<file path="config.mk">
export PLATFORM = ihp-sg13g2
export DESIGN_NAME = switch_event_arbiter
export DESIGN_NICKNAME = d
export VERILOG_FILES = /design/src/rtl/switch_event_arbiter_pkg.sv /design/src/rtl/switch_debounce_channel.sv /design/src/rtl/switch_event_arbiter.sv
export SDC_FILE = /design/constraint.sdc
export NUM_CORES = 1
export LEC_CHECK = 0
export BUFFER_PORTS_ARGS = -buffer_cell sg13g2_buf_1
export CAP_MARGIN = 10
export CORE_MARGIN = 25
export CORE_UTILIZATION = 35
export DETAILED_ROUTE_END_ITERATION = 8
export MAX_ROUTING_LAYER = Metal4
export SYNTH_ARGS = -nofsm -noshare
export SYNTH_HDL_FRONTEND = slang
export SYNTH_SLANG_ARGS = --single-unit
</file>
<file path="constraint.sdc">
create_clock -name i_clk -period 1.7 [get_ports i_clk]
set_input_delay 0.34 -clock i_clk [delete_from_list [all_inputs] [get_ports i_clk]]
set_output_delay 0.34 -clock i_clk [all_outputs]
set_load 0.1 [all_outputs]
</file>
<file path="src/rtl/switch_event_arbiter_pkg.sv">
// Shared definitions for the switch event arbiter.
// Contents:
//   EV_RELEASE / EV_PRESS : encoding of an event direction (falling / rising edge)
//   ST_IDLE / ST_PRESENT  : arbiter FSM state encoding
package switch_event_arbiter_pkg;

    localparam logic EV_RELEASE = 1'b0;
    localparam logic EV_PRESS   = 1'b1;

    localparam logic [0:0] ST_IDLE    = 1'b0;
    localparam logic [0:0] ST_PRESENT = 1'b1;

endpackage

</file>
<file path="src/rtl/switch_debounce_channel.sv">
// One debounced switch channel: two-flop synchronizer, stable-tick counter,
// committed state and a one-deep pending-event slot.
// Ports:
//   i_clk, i_rst     : clock, synchronous active-high reset
//   i_switch         : raw asynchronous switch level
//   i_tick           : shared sample tick, one cycle wide
//   i_clear          : arbiter has taken this channel's pending event
//   o_state          : debounced level (registered)
//   o_pending        : an event is waiting for the arbiter
//   o_pdir           : direction of the pending event (EV_PRESS / EV_RELEASE)
//   o_overflow_hit   : a commit is overwriting a pending event this cycle
module switch_debounce_channel
    import switch_event_arbiter_pkg::*;
#(
    parameter int STABLE_TICKS = 1000
) (
    input  logic i_clk,
    input  logic i_rst,
    input  logic i_switch,
    input  logic i_tick,
    input  logic i_clear,
    output logic o_state,
    output logic o_pending,
    output logic o_pdir,
    output logic o_overflow_hit
);

    localparam int CNT_W = $clog2(STABLE_TICKS);
    localparam logic [CNT_W-1:0] CNT_LAST = CNT_W'(STABLE_TICKS - 1);

    logic             sync1_q;
    logic             sync2_q;
    logic [CNT_W-1:0] count_q;
    logic [CNT_W-1:0] count_d;
    logic             state_q;
    logic             state_d;
    logic             pending_q;
    logic             pending_d;
    logic             pdir_q;
    logic             pdir_d;
    logic             commit_s;

    // Stable counter and state: only advance on a sample tick.
    always_comb begin
        commit_s = 1'b0;
        count_d  = count_q;
        state_d  = state_q;
        if (i_tick) begin
            if (sync2_q == state_q) begin
                count_d = '0;
            end else if (count_q == CNT_LAST) begin
                commit_s = 1'b1;
                state_d  = sync2_q;
                count_d  = '0;
            end else begin
                count_d = count_q + CNT_W'(1);
            end
        end else begin
            count_d = count_q;
        end
    end

    // Pending slot: a new commit beats a same-cycle clear from the arbiter.
    always_comb begin
        pending_d = pending_q;
        pdir_d    = pdir_q;
        if (commit_s) begin
            pending_d = 1'b1;
            pdir_d    = sync2_q ? EV_PRESS : EV_RELEASE;
        end else if (i_clear) begin
            pending_d = 1'b0;
        end else begin
            pending_d = pending_q;
        end
    end

    // Synchronizer, counter, state and pending registers.
    always_ff @(posedge i_clk) begin
        if (i_rst) begin
            sync1_q   <= 1'b0;
            sync2_q   <= 1'b0;
            count_q   <= '0;
            state_q   <= 1'b0;
            pending_q <= 1'b0;
            pdir_q    <= 1'b0;
        end else begin
            sync1_q   <= i_switch;
            sync2_q   <= sync1_q;
            count_q   <= count_d;
            state_q   <= state_d;
            pending_q <= pending_d;
            pdir_q    <= pdir_d;
        end
    end

    // An overwrite only counts when the old event was not being taken this cycle.
    assign o_overflow_hit = commit_s & pending_q & ~i_clear;
    assign o_state        = state_q;
    assign o_pending      = pending_q;
    assign o_pdir         = pdir_q;

endmodule

</file>
<file path="src/rtl/switch_event_arbiter.sv">
// Debounces NUM_SWITCHES switches and arbitrates their press/release events
// round-robin onto a single valid/ready event port.
// Ports:
//   i_clk, i_rst   : clock, synchronous active-high reset
//   i_switches     : raw asynchronous switch levels
//   o_debounced    : debounced levels
//   o_event_valid  : an event is presented
//   i_event_ready  : consumer accepts the presented event
//   o_event_id     : channel of the presented event
//   o_event_press  : 1 = press (rising), 0 = release (falling)
//   o_overflow     : one-cycle pulse when a pending event was overwritten
module switch_event_arbiter
    import switch_event_arbiter_pkg::*;
#(
    parameter int NUM_SWITCHES = 4,
    parameter int TICK_DIVIDE  = 250,
    parameter int STABLE_TICKS = 1000
) (
    input  logic                            i_clk,
    input  logic                            i_rst,
    input  logic [NUM_SWITCHES-1:0]         i_switches,
    output logic [NUM_SWITCHES-1:0]         o_debounced,
    output logic                            o_event_valid,
    input  logic                            i_event_ready,
    output logic [$clog2(NUM_SWITCHES)-1:0] o_event_id,
    output logic                            o_event_press,
    output logic                            o_overflow
);

    localparam int ID_W  = $clog2(NUM_SWITCHES);
    localparam int PRE_W = $clog2(TICK_DIVIDE);
    localparam logic [PRE_W-1:0] PRE_LAST = PRE_W'(TICK_DIVIDE - 1);
    localparam logic [ID_W-1:0]  ID_LAST  = ID_W'(NUM_SWITCHES - 1);

    logic [PRE_W-1:0]        presc_q;
    logic                    tick_s;
    logic [NUM_SWITCHES-1:0] state_vec_s;
    logic [NUM_SWITCHES-1:0] pending_s;
    logic [NUM_SWITCHES-1:0] pdir_s;
    logic [NUM_SWITCHES-1:0] ovf_hit_s;
    logic [NUM_SWITCHES-1:0] clear_s;
    logic                    hi_found_s;
    logic                    lo_found_s;
    logic [ID_W-1:0]         hi_id_s;
    logic [ID_W-1:0]         lo_id_s;
    logic                    hi_dir_s;
    logic                    lo_dir_s;
    logic                    grant_found_s;
    logic [ID_W-1:0]         grant_id_s;
    logic                    grant_dir_s;
    logic [0:0]              fsm_q;
    logic [0:0]              fsm_d;
    logic                    valid_q;
    logic                    valid_d;
    logic [ID_W-1:0]         id_q;
    logic [ID_W-1:0]         id_d;
    logic                    press_q;
    logic                    press_d;
    logic [ID_W-1:0]         ptr_q;
    logic [ID_W-1:0]         ptr_d;
    logic                    overflow_q;

    assign tick_s = (presc_q == PRE_LAST);

    for (genvar g = 0; g < NUM_SWITCHES; g++) begin : g_ch
        switch_debounce_channel #(
            .STABLE_TICKS(STABLE_TICKS)
        ) u_ch (
            .i_clk          (i_clk),
            .i_rst          (i_rst),
            .i_switch       (i_switches[g]),
            .i_tick         (tick_s),
            .i_clear        (clear_s[g]),
            .o_state        (state_vec_s[g]),
            .o_pending      (pending_s[g]),
            .o_pdir         (pdir_s[g]),
            .o_overflow_hit (ovf_hit_s[g])
        );
    end

    // Round-robin pick: lowest pending index >= ptr, else lowest pending index
    // below ptr. Scanning downwards lets the last hit be the lowest index.
    always_comb begin
        hi_found_s = 1'b0;
        lo_found_s = 1'b0;
        hi_id_s    = '0;
        lo_id_s    = '0;
        hi_dir_s   = 1'b0;
        lo_dir_s   = 1'b0;
        for (int j = NUM_SWITCHES - 1; j >= 0; j--) begin
            if (pending_s[j] && (ID_W'(j) >= ptr_q)) begin
                hi_found_s = 1'b1;
                hi_id_s    = ID_W'(j);
                hi_dir_s   = pdir_s[j];
            end else if (pending_s[j]) begin
                lo_found_s = 1'b1;
                lo_id_s    = ID_W'(j);
                lo_dir_s   = pdir_s[j];
            end else begin
                hi_found_s = hi_found_s;
            end
        end
        grant_found_s = hi_found_s | lo_found_s;
        grant_id_s    = hi_found_s ? hi_id_s  : lo_id_s;
        grant_dir_s   = hi_found_s ? hi_dir_s : lo_dir_s;
    end

    // Clear the granted channel's pending flag in the cycle the grant is latched.
    always_comb begin
        clear_s = '0;
        for (int j = 0; j < NUM_SWITCHES; j++) begin
            if ((fsm_q == ST_IDLE) && grant_found_s && (grant_id_s == ID_W'(j))) begin
                clear_s[j] = 1'b1;
            end else begin
                clear_s[j] = 1'b0;
            end
        end
    end

    // Arbiter FSM: IDLE latches a grant, PRESENT holds it until accepted.
    always_comb begin
        fsm_d   = fsm_q;
        valid_d = valid_q;
        id_d    = id_q;
        press_d = press_q;
        ptr_d   = ptr_q;
        case (fsm_q)
            ST_IDLE: begin
                if (grant_found_s) begin
                    id_d    = grant_id_s;
                    press_d = grant_dir_s;
                    valid_d = 1'b1;
                    fsm_d   = ST_PRESENT;
                end else begin
                    valid_d = 1'b0;
                end
            end
            ST_PRESENT: begin
                if (i_event_ready) begin
                    valid_d = 1'b0;
                    fsm_d   = ST_IDLE;
                    ptr_d   = (id_q == ID_LAST) ? '0 : id_q + ID_W'(1);
                end else begin
                    valid_d = 1'b1;
                end
            end
            default: begin
                fsm_d   = ST_IDLE;
                valid_d = 1'b0;
            end
        endcase
    end

    // Prescaler, FSM, output and overflow registers.
    always_ff @(posedge i_clk) begin
        if (i_rst) begin
            presc_q    <= '0;
            fsm_q      <= ST_IDLE;
            valid_q    <= 1'b0;
            id_q       <= '0;
            press_q    <= 1'b0;
            ptr_q      <= '0;
            overflow_q <= 1'b0;
        end else begin
            presc_q    <= tick_s ? '0 : presc_q + PRE_W'(1);
            fsm_q      <= fsm_d;
            valid_q    <= valid_d;
            id_q       <= id_d;
            press_q    <= press_d;
            ptr_q      <= ptr_d;
            overflow_q <= |ovf_hit_s;
        end
    end

    assign o_debounced   = state_vec_s;
    assign o_event_valid = valid_q;
    assign o_event_id    = id_q;
    assign o_event_press = press_q;
    assign o_overflow    = overflow_q;

endmodule

</file>
==> impl_metrics.toml, run 1 <==
[cells_and_area]
design_area_sq_um = 7760
diodes = 0
final_util_pct = 41.5
fin_nets = 528
drive_gt1_share_pct = 3.98
area_delta_synth_final_pct = 16.7

[timing]
finalCriticalPeriod_ns = 1.49
drv_fanout = 1
setup_viol = 0
tightest_slew_ns = 0.439
maxSlewViolCount = 0
rsz0062_at_grt = "no"
hold_viol_final = 0
finalCritPeriodShare_pct = 87.9
fin_worst_skew_ns = 0.00400
setup_tns_ns = 0
max_clock_freq_mhz = 669
slew-limit-headroom_pct = 82.5

[logic_synthesis]
synth_flop_cell = "dfrbpq_1"
synthTopCellsByArea = "dfrbpq_1 52%, nor2_1 6.1%, a21oi_1 4.5%, o21ai_1 4.4%, xnor2_1 3.7%"
yosysTopAreaCell = "dfrbpq_1"
synthTopCellsByCount = "71 x dfrbpq_1, 56 x nor2_1, 33 x a21oi_1"
yosys_warnings = 1
yosysTopAreaCellShare_pct = 52.3
synth_cell_types = 32
seq_area_frac_synth_pct = 52.3
ys_ff_latch = 71
synth.most_common_cell = "dfrbpq_1"
syn_area_sq_um = 6650
avgSynthCellArea_sq_um = 16.3
synth_cells = 408

[clock_network]
postCtsSetupBuffers = 0
numCtsBuffers = 17
cts_sinks = 71
root_buffer = "buf_4"
h-tree-depth = 4
insertion_delay_ns = 0.33
cts-resized-gates = 0
path_clk_slew_ns = 0.03
ctsLongestPathBuffers = 2
cts_tree = "done"
holdBufCountCts = 0

[routing]
vias = 3020
dr.pass1.iters = 4
wire_per_inst_um = 20.1
first_iter_violations = 143
ant_nets = 0
drc = 0
avgViaCountPerCell = 5.72
drt_wl_total_um = 10600

[hold_path]
hold_class = "input port to flop"

[pwr]
leakagePower_nw = 704
vdd_drop_max_mv = 7.65
power.total_w = 0.00354
pwr_density_cell_nw_per_um2 = 456

[floorplan]
ioPinCount = 16
initial_core_util_pct = 35.6
die_w_um = 188
die_h_um = 188
rows = 36
nWellTaps = 0
die_area_sq_um = 35300
core_sq_um = 18700

[grt]
grt_pass1_wl_um = 17900
grt_max_degree = 17
overflow = 0
grtUsageTotal_pct = 5.84
antenna_found_initial = 0
grt_pass1_vias = 2994

[worst_setup_path]
crit_type = "flop to flop"
worstPathRequired_ns = 1.91
end_kind = "flop"
worstPathArrival_ns = 1.70
crit_fanout = 7
start_kind = "flop"

[run_status]
status = "finished, violations left"
violations = "max-fanout violations"

[placement]
port_buffers = 15
dpl_cell_area_sq_um = 7300
gpl.final_weighted_congestion = 0.576
dp.final_hpwl_um = 7970

[run]
cap_violations = 0
-- power breakdown --
group	switching [W]	internal, W	total, W
Clock	0.000473	0.000724	0.00120
Sequential	0.00000842	0.00227	0.00228
Combinational	0.0000475	0.0000153	0.0000629
-- per-layer routing --
| metal | track usage, % | part of all wire [%] | routed length (um) | vias to the layer above |
|---|---|---|---|---|
| Metal3 | 6.54 | 44 | 4660 | 62 |
| Metal4 | 0 | 2.1 | 227 | 0 |
| Metal2 | 10.8 | 54 | 5740 | 1329 |
| Metal5 | - | 0 | 0 | - |
| Metal1 | - | - | - | 1629 |
-- cell type report --
cell class,instances,area (sq um)
timing repair buffer,42,307
sequential,71,3480
inverter,16,87.1
multi-input combinational,302,2930
fill,1172,10900
clock buffer,17,392
tie,71,515
clock inverter,9,49.0
-- placed cells by master, fill, tap and decap left out, types with 4 or more instances in the layout --
master    count
o21ai_1      32
tiehi        71
dfrbpq_1     71
nand2b_1      6
a22oi_1      12
nor4_1        6
nor2b_1      21
xor2_1       15
inv_1        25
buf_8        16
a21oi_1      33
nand4_1      15
nor3_1       14
buf_1        41
and2_1        5
a221oi_1      4
nand2_1      32
nor2_1       56
xnor2_1      17
nand3_1      15
-- stage by stage --
step	hold WS [ns]	instances	worst slack (ns)
CTS	0.134	526	0.0754
global route	0.125	528	0.104
floorplan	0.246	478	0.413
detailed placement	0.248	500	0.0733
finish	0.151	528	0.205
global placement	0.249	500	0.145
-- cell families after synthesis --
| group | share of synthesized area, % |
|---|---|
| compound gates | 12.1 |
| xor+xnor | 6.98 |
| buf+inv | 3.52 |
| flops | 52.3 |
| mux | 0.546 |
| other cells | 0.109 |
| simple gates | 24.5 |
-- flip-flops by register name (all words and copies together), names as in the netlist --
register / flops
o_event_valid: 1
g_ch.u_ch.o_state: 1
g_ch.u_ch.o_pending: 4
g_ch.u_ch.sync1_q: 4
g_ch.u_ch.o_pdir: 3
o_overflow: 1
o_event_id: 2
g_ch.u_ch.sync2_q: 4
ptr_q: 2
g_ch.u_ch.count_q: 40
o_event_press: 1
presc_q: 8
-- final timing paths --
check	cells past startpoint	slack [ns]	to	start
hold reg to reg	1	0.26	g_ch[2].u_ch.sync2_q	g_ch[2].u_ch.sync1_q
setup / recovery	7	0.21	g_ch[1].u_ch.count_q[8]	presc_q[0]
setup reg to reg	7	0.21	g_ch[1].u_ch.count_q[8]	presc_q[0]
hold / removal	2	0.15	g_ch[1].u_ch.sync1_q	i_switches[1]
-- worst max-delay path, stage by stage (launching register included) --
cell	delay [ns]
dfrbpq_1	0.24
and4_2	0.23
nand4_1	0.15
buf_1	0.12
nor4_2	0.24
nand4_1	0.19
xor2_1	0.14
nor2_2	0.05
Note: power is estimated with default switching activity, not from simulation.
==> inputs of run 2 (changes only) <==
--- a/config.mk
+++ b/config.mk
@@ -11,6 +11,8 @@
 export CORE_UTILIZATION = 35
 export DETAILED_ROUTE_END_ITERATION = 8
 export MAX_ROUTING_LAYER = Metal4
+export PLACE_DENSITY = 0.5
+export SLEW_MARGIN = 0
 export SYNTH_ARGS = -nofsm -noshare
 export SYNTH_HDL_FRONTEND = slang
 export SYNTH_SLANG_ARGS = --single-unit
==> run 2 against run 1 <==
Effect of this change:
- global-route usage about the same
- largest cell class unchanged
- setup slack got worse by 0.0059 ns
- the flow still finishes with violations (max-fanout violations)
- register-to-register slack about the same
==> impl_metrics.toml, run 2 (synthesis gave the netlist of run 1 again) <==
[clock_network]
insertion_delay_ns = 0.33
path_clk_slew_ns = 0.03
root_buffer = "buf_4"
cts_tree = "done"
numCtsBuffers = 17
cts_sinks = 71
cts-resized-gates = 0
h-tree-depth = 4
postCtsSetupBuffers = 0
ctsLongestPathBuffers = 2
holdBufCountCts = 0

[pwr]
power_frac_comb_pct = 1.8
p_clk_share_pct = 33.9
p_sw_w = 0.000530
leakagePower_nw = 704
sw_frac_of_total_pct = 15.0
power.total_w = 0.00354
internal-power_w = 0.00301
pwr_density_cell_nw_per_um2 = 458
vdd_drop_max_mv = 6.27
power_frac_seq_pct = 64.4

[cells_and_area]
largest_reg_flops = 40
regMostFlops = "g_ch.u_ch.count_q"
layout_common_cells = "71 x dfrbpq_1, 71 x tiehi, 56 x nor2_1, 37 x buf_1, 33 x a21oi_1"
drive_gt1_share_pct = 4.01
final_util_pct = 41.4
fin_nets = 524
diodes = 0
largestRegisters = "g_ch.u_ch.count_q x40, presc_q x8"
area_delta_synth_final_pct = 16.3
fill_cells = 1187

[routing]
dr.pass1.iters = 4
wire_per_inst_um = 20.1
first_iter_violations = 132
ant_nets = 0
vias = 2918
drc = 0
avgViaCountPerCell = 5.57
drt_wl_total_um = 10500

[floorplan]
initial_core_util_pct = 35.6
die_w_um = 188
ioPinCount = 16
die_area_sq_um = 35300
nWellTaps = 0
core_sq_um = 18700
die_h_um = 188
rows = 36

[grt]
antenna_found_initial = 0
grt_pass1_wl_um = 17300
grt_pass1_vias = 2993
grt_max_degree = 17
overflow = 0
grtUsageTotal_pct = 5.85

[timing]
hold_viol_final = 0
setup_tns_ns = 0
finalCritPeriodShare_pct = 88.3
slew-limit-headroom_pct = 81.9
tightest_slew_ns = 0.455
setup_viol = 0
worst_slack_ns = 0.199
rsz0062_at_grt = "no"
maxSlewViolCount = 0
fin_worst_skew_ns = 0.00410
drv_fanout = 1
whs_ns = 0.152
finalCriticalPeriod_ns = 1.50
max_clock_freq_mhz = 666

[worst_setup_path]
crit_type = "flop to flop"
worstPathArrival_ns = 1.71
crit_fanout = 8
r2r_slack_ns = 0.20
start_kind = "flop"
worstPathRequired_ns = 1.91
end_kind = "flop"

[placement]
port_buffers = 15
pre_cts_ws_ns = 0.195
dp.final_hpwl_um = 7870
gpl.final_weighted_congestion = 0.568

[run_status]
violations = "max-fanout violations"
status = "finished, violations left"

[run]
cap_violations = 0

[hold_path]
hold_class = "input port to flop"
run 2: cell types whose count changed in the layout (fill, tap and decap cells not counted):
cell,change
buf_4,+1
buf_2,-1
buf_1,-4
run 2: final timing paths:
kind | start | to | cells past startpoint
setup / recovery | presc_q[0] | g_ch[0].u_ch.count_q[8] | 7
hold / removal | i_switches[1] | g_ch[1].u_ch.sync1_q | 2
setup reg to reg | presc_q[0] | g_ch[0].u_ch.count_q[8] | 7
hold reg to reg | g_ch[2].u_ch.sync1_q | g_ch[2].u_ch.sync2_q | 1
run 2: per-layer routing:
| layer | up-vias | routed length, um | GRT usage, % |
|---|---|---|---|
| Metal5 | - | 0 | - |
| Metal1 | 1620 | - | - |
| Metal2 | 1280 | 5360 | 9.64 |
| Metal3 | 18 | 5080 | 7.44 |
| Metal4 | 0 | 79 | 0 |
run 2: power by group through the flow:
stage	combinational, W	clock [W]	sequential, W
after floorplan	0.0000458	0	0.00230
after global placement	0.0000616	0	0.00231
after detailed placement	0.0000612	0	0.00231
after CTS	0.0000615	0.00124	0.00228
after global routing	0.0000725	0.00131	0.00228
final	0.0000622	0.00120	0.00228
run 2: area by class of cell:
class	count	area (sq um)	area share, %
Sequential cell	71	3480	45.0
Multi-Input combinational cell	302	2930	37.9
Clock buffer	17	392	5.07
Timing Repair Buffer	38	283	3.66
Clock inverter	9	49.0	0.633
Inverter	16	87.1	1.13
Tie cell	71	515	6.66
run 2: worst max-delay path, cell delays in order (launching register included):
cell and delay [ns]:
dfrbpq_1 0.24, and4_2 0.23, and4_1 0.19, buf_1 0.17, and3_1 0.22, nand4_1 0.15, xor2_1 0.12, nor2_1 0.05
run 2: through the flow:
stage | instances | instance area (sq um)
after floorplan | 478 | 7160
after global placement | 498 | 7300
after detailed placement | 498 | 7300
after CTS | 524 | 7740
after global routing | 524 | 7740
final | 524 | 7740
==> inputs of run 3 (changes only) <==
--- a/config.mk
+++ b/config.mk
@@ -12,6 +12,7 @@
 export DETAILED_ROUTE_END_ITERATION = 8
 export MAX_ROUTING_LAYER = Metal4
 export PLACE_DENSITY = 0.5
+export RECOVER_POWER = 50
 export SLEW_MARGIN = 0
 export SYNTH_ARGS = -nofsm -noshare
 export SYNTH_HDL_FRONTEND = slang
==> constraint.sdc (replaced) <==
create_clock -name i_clk -period 1.7 [get_ports i_clk]
set_input_delay 0 -clock i_clk [delete_from_list [all_inputs] [get_ports i_clk]]
set_output_delay 0 -clock i_clk [all_outputs]
set_load 0.1 [all_outputs]
==> run 3 against run 2 <==
Effect of this change:
- the flow still finishes with violations (max-fanout violations)
- largest cell class unchanged
- final cell count rose by 0.76%
- sequential share of layout area fell by 0.52 points
- flip-flop and latch count did not move
- clock power barely moved
- combinational power rose by 14%
- routed wire length rose by 0.89%
- highest routed layer unchanged
==> impl_metrics.toml, run 3 (synthesis gave the netlist of run 1 again) <==
[run_status]
status = "finished, violations left"
violations = "max-fanout violations"

[placement]
gpl.final_weighted_congestion = 0.568
dpl_cell_area_sq_um = 7270
dp.final_hpwl_um = 7960
port_buffers = 15

[routing]
drc = 0
first_iter_violations = 142
ant_nets = 0
route.metal3.wl_um = 5150
wire_per_inst_um = 20.1
dr_wl_metal4_um = 154
vias = 2965
wirelength_metal2_um = 5310
dr.pass1.iters = 4
drt_wl_total_um = 10600
top_layer = "Metal4"
avgViaCountPerCell = 5.62

[floorplan]
die_h_um = 188
die_area_sq_um = 35300
ioPinCount = 16
rows = 36
nWellTaps = 0
core_sq_um = 18700
die_w_um = 188
initial_core_util_pct = 35.6

[cells_and_area]
regMostFlops = "g_ch.u_ch.count_q"
largestRegisters = "g_ch.u_ch.count_q x40, presc_q x8"
design_area_sq_um = 7830
fin_nets = 528
fill_cells = 1206
layout_common_cells = "71 x dfrbpq_1, 71 x tiehi, 56 x nor2_1, 34 x buf_1, 33 x a21oi_1"
area_delta_synth_final_pct = 17.7
largest_reg_flops = 40
diodes = 0
drive_gt1_share_pct = 3.79

[timing]
setup_tns_ns = 0
finalCritPeriodShare_pct = 87.1
rsz0062_at_grt = "no"
fin_worst_skew_ns = 0.0128
maxSlewViolCount = 0
tightest_slew_ns = 0.448
max_clock_freq_mhz = 675
slew-limit-headroom_pct = 82.1
finalCriticalPeriod_ns = 1.48
setup_viol = 0
hold_viol_final = 0
drv_fanout = 1

[clock_network]
postCtsSetupBuffers = 0
path_clk_slew_ns = 0.03
ctsLongestPathBuffers = 2
h-tree-depth = 4
cts-resized-gates = 0
insertion_delay_ns = 0.34
cts_sinks = 71
holdBufCountCts = 7
cts_tree = "done"
numCtsBuffers = 17
root_buffer = "buf_4"

[worst_setup_path]
crit_type = "flop to flop"
worstPathRequired_ns = 1.92
worstPathArrival_ns = 1.70
start_kind = "flop"
crit_fanout = 8
end_kind = "flop"

[run]
cap_violations = 0

[pwr]
p_sw_w = 0.000521
sw_frac_of_total_pct = 14.7
p_clk_share_pct = 33.6
leakagePower_nw = 694
vdd_drop_max_mv = 4.00
pwr_density_cell_nw_per_um2 = 453
internal-power_w = 0.00302
power_frac_comb_pct = 2.0
power_frac_seq_pct = 64.4

[grt]
grt_max_degree = 17
antenna_found_initial = 0
grtUsageTotal_pct = 5.94
overflow = 0
grt_pass1_vias = 3001
grt_pass1_wl_um = 17700

[hold_path]
hold_class = "input port to flop"
==> run 3: power by group through the flow <==
stage | registers [W] | clock network, W | logic (W)
4_1_cts | 0.00228 | 0.00123 | 0.0000706
2_1_floorplan | 0.00230 | 0 | 0.0000458
6_report | 0.00228 | 0.00119 | 0.0000712
3_3_place_gp | 0.00230 | 0 | 0.0000613
5_1_grt | 0.00228 | 0.00132 | 0.0000827
3_5_place_dp | 0.00230 | 0 | 0.0000610
==> run 3: worst paths after layout <==
kind,start,endpoint,slack (ns),depth (start not counted)
min reg2reg,g_ch[1].u_ch.sync1_q,g_ch[1].u_ch.sync2_q,0.25,1
max reg2reg,presc_q[0],g_ch[0].u_ch.count_q[8],0.22,6
min,i_switches[3],g_ch[3].u_ch.sync1_q,0.18,3
max,presc_q[0],g_ch[0].u_ch.count_q[8],0.22,6
==> run 3: final cells by class <==
type                    instances  area (sq um)  area share (%)
tie cells                      71           515            6.58
clock inverters                 9          49.0           0.626
flip-flops and latches         71          3480            44.4
repair buffers                 42           376            4.80
clock buffers                  17           392            5.01
inverters                      16          87.1            1.11
multi-input cells             302          2930            37.4
==> run 3: critical path, cell delays in order, from the launching register on <==
cell and delay [ns]:
dfrbpq_1 0.25, and4_1 0.22, and4_1 0.31, and3_1 0.24, nand4_1 0.16, xor2_1 0.13
nor2_1 0.05
==> run 3: per-layer routing <==
layer	up-vias	GRT usage, %
Metal5	-	-
Metal1	1631	-
Metal4	0	0
Metal3	39	7.41
Metal2	1295	10.0
==> run 3: metrics by stage <==
stage / total power (W) / hold slack [ns] / util (%) / cells / worst slack (ns)
final: 0.00354 / 0.182 / 41.9 / 528 / 0.219
after global routing: 0.00368 / 0.164 / 41.9 / 528 / 0.0981
after CTS: 0.00359 / 0.157 / 41.9 / 528 / 0.220
after detailed placement: 0.00237 / 0.149 / 38.9 / 495 / 0.239
after global placement: 0.00237 / 0.151 / 38.9 / 495 / 0.266
after floorplan: 0.00235 / 0.0901 / - / 478 / 0.413
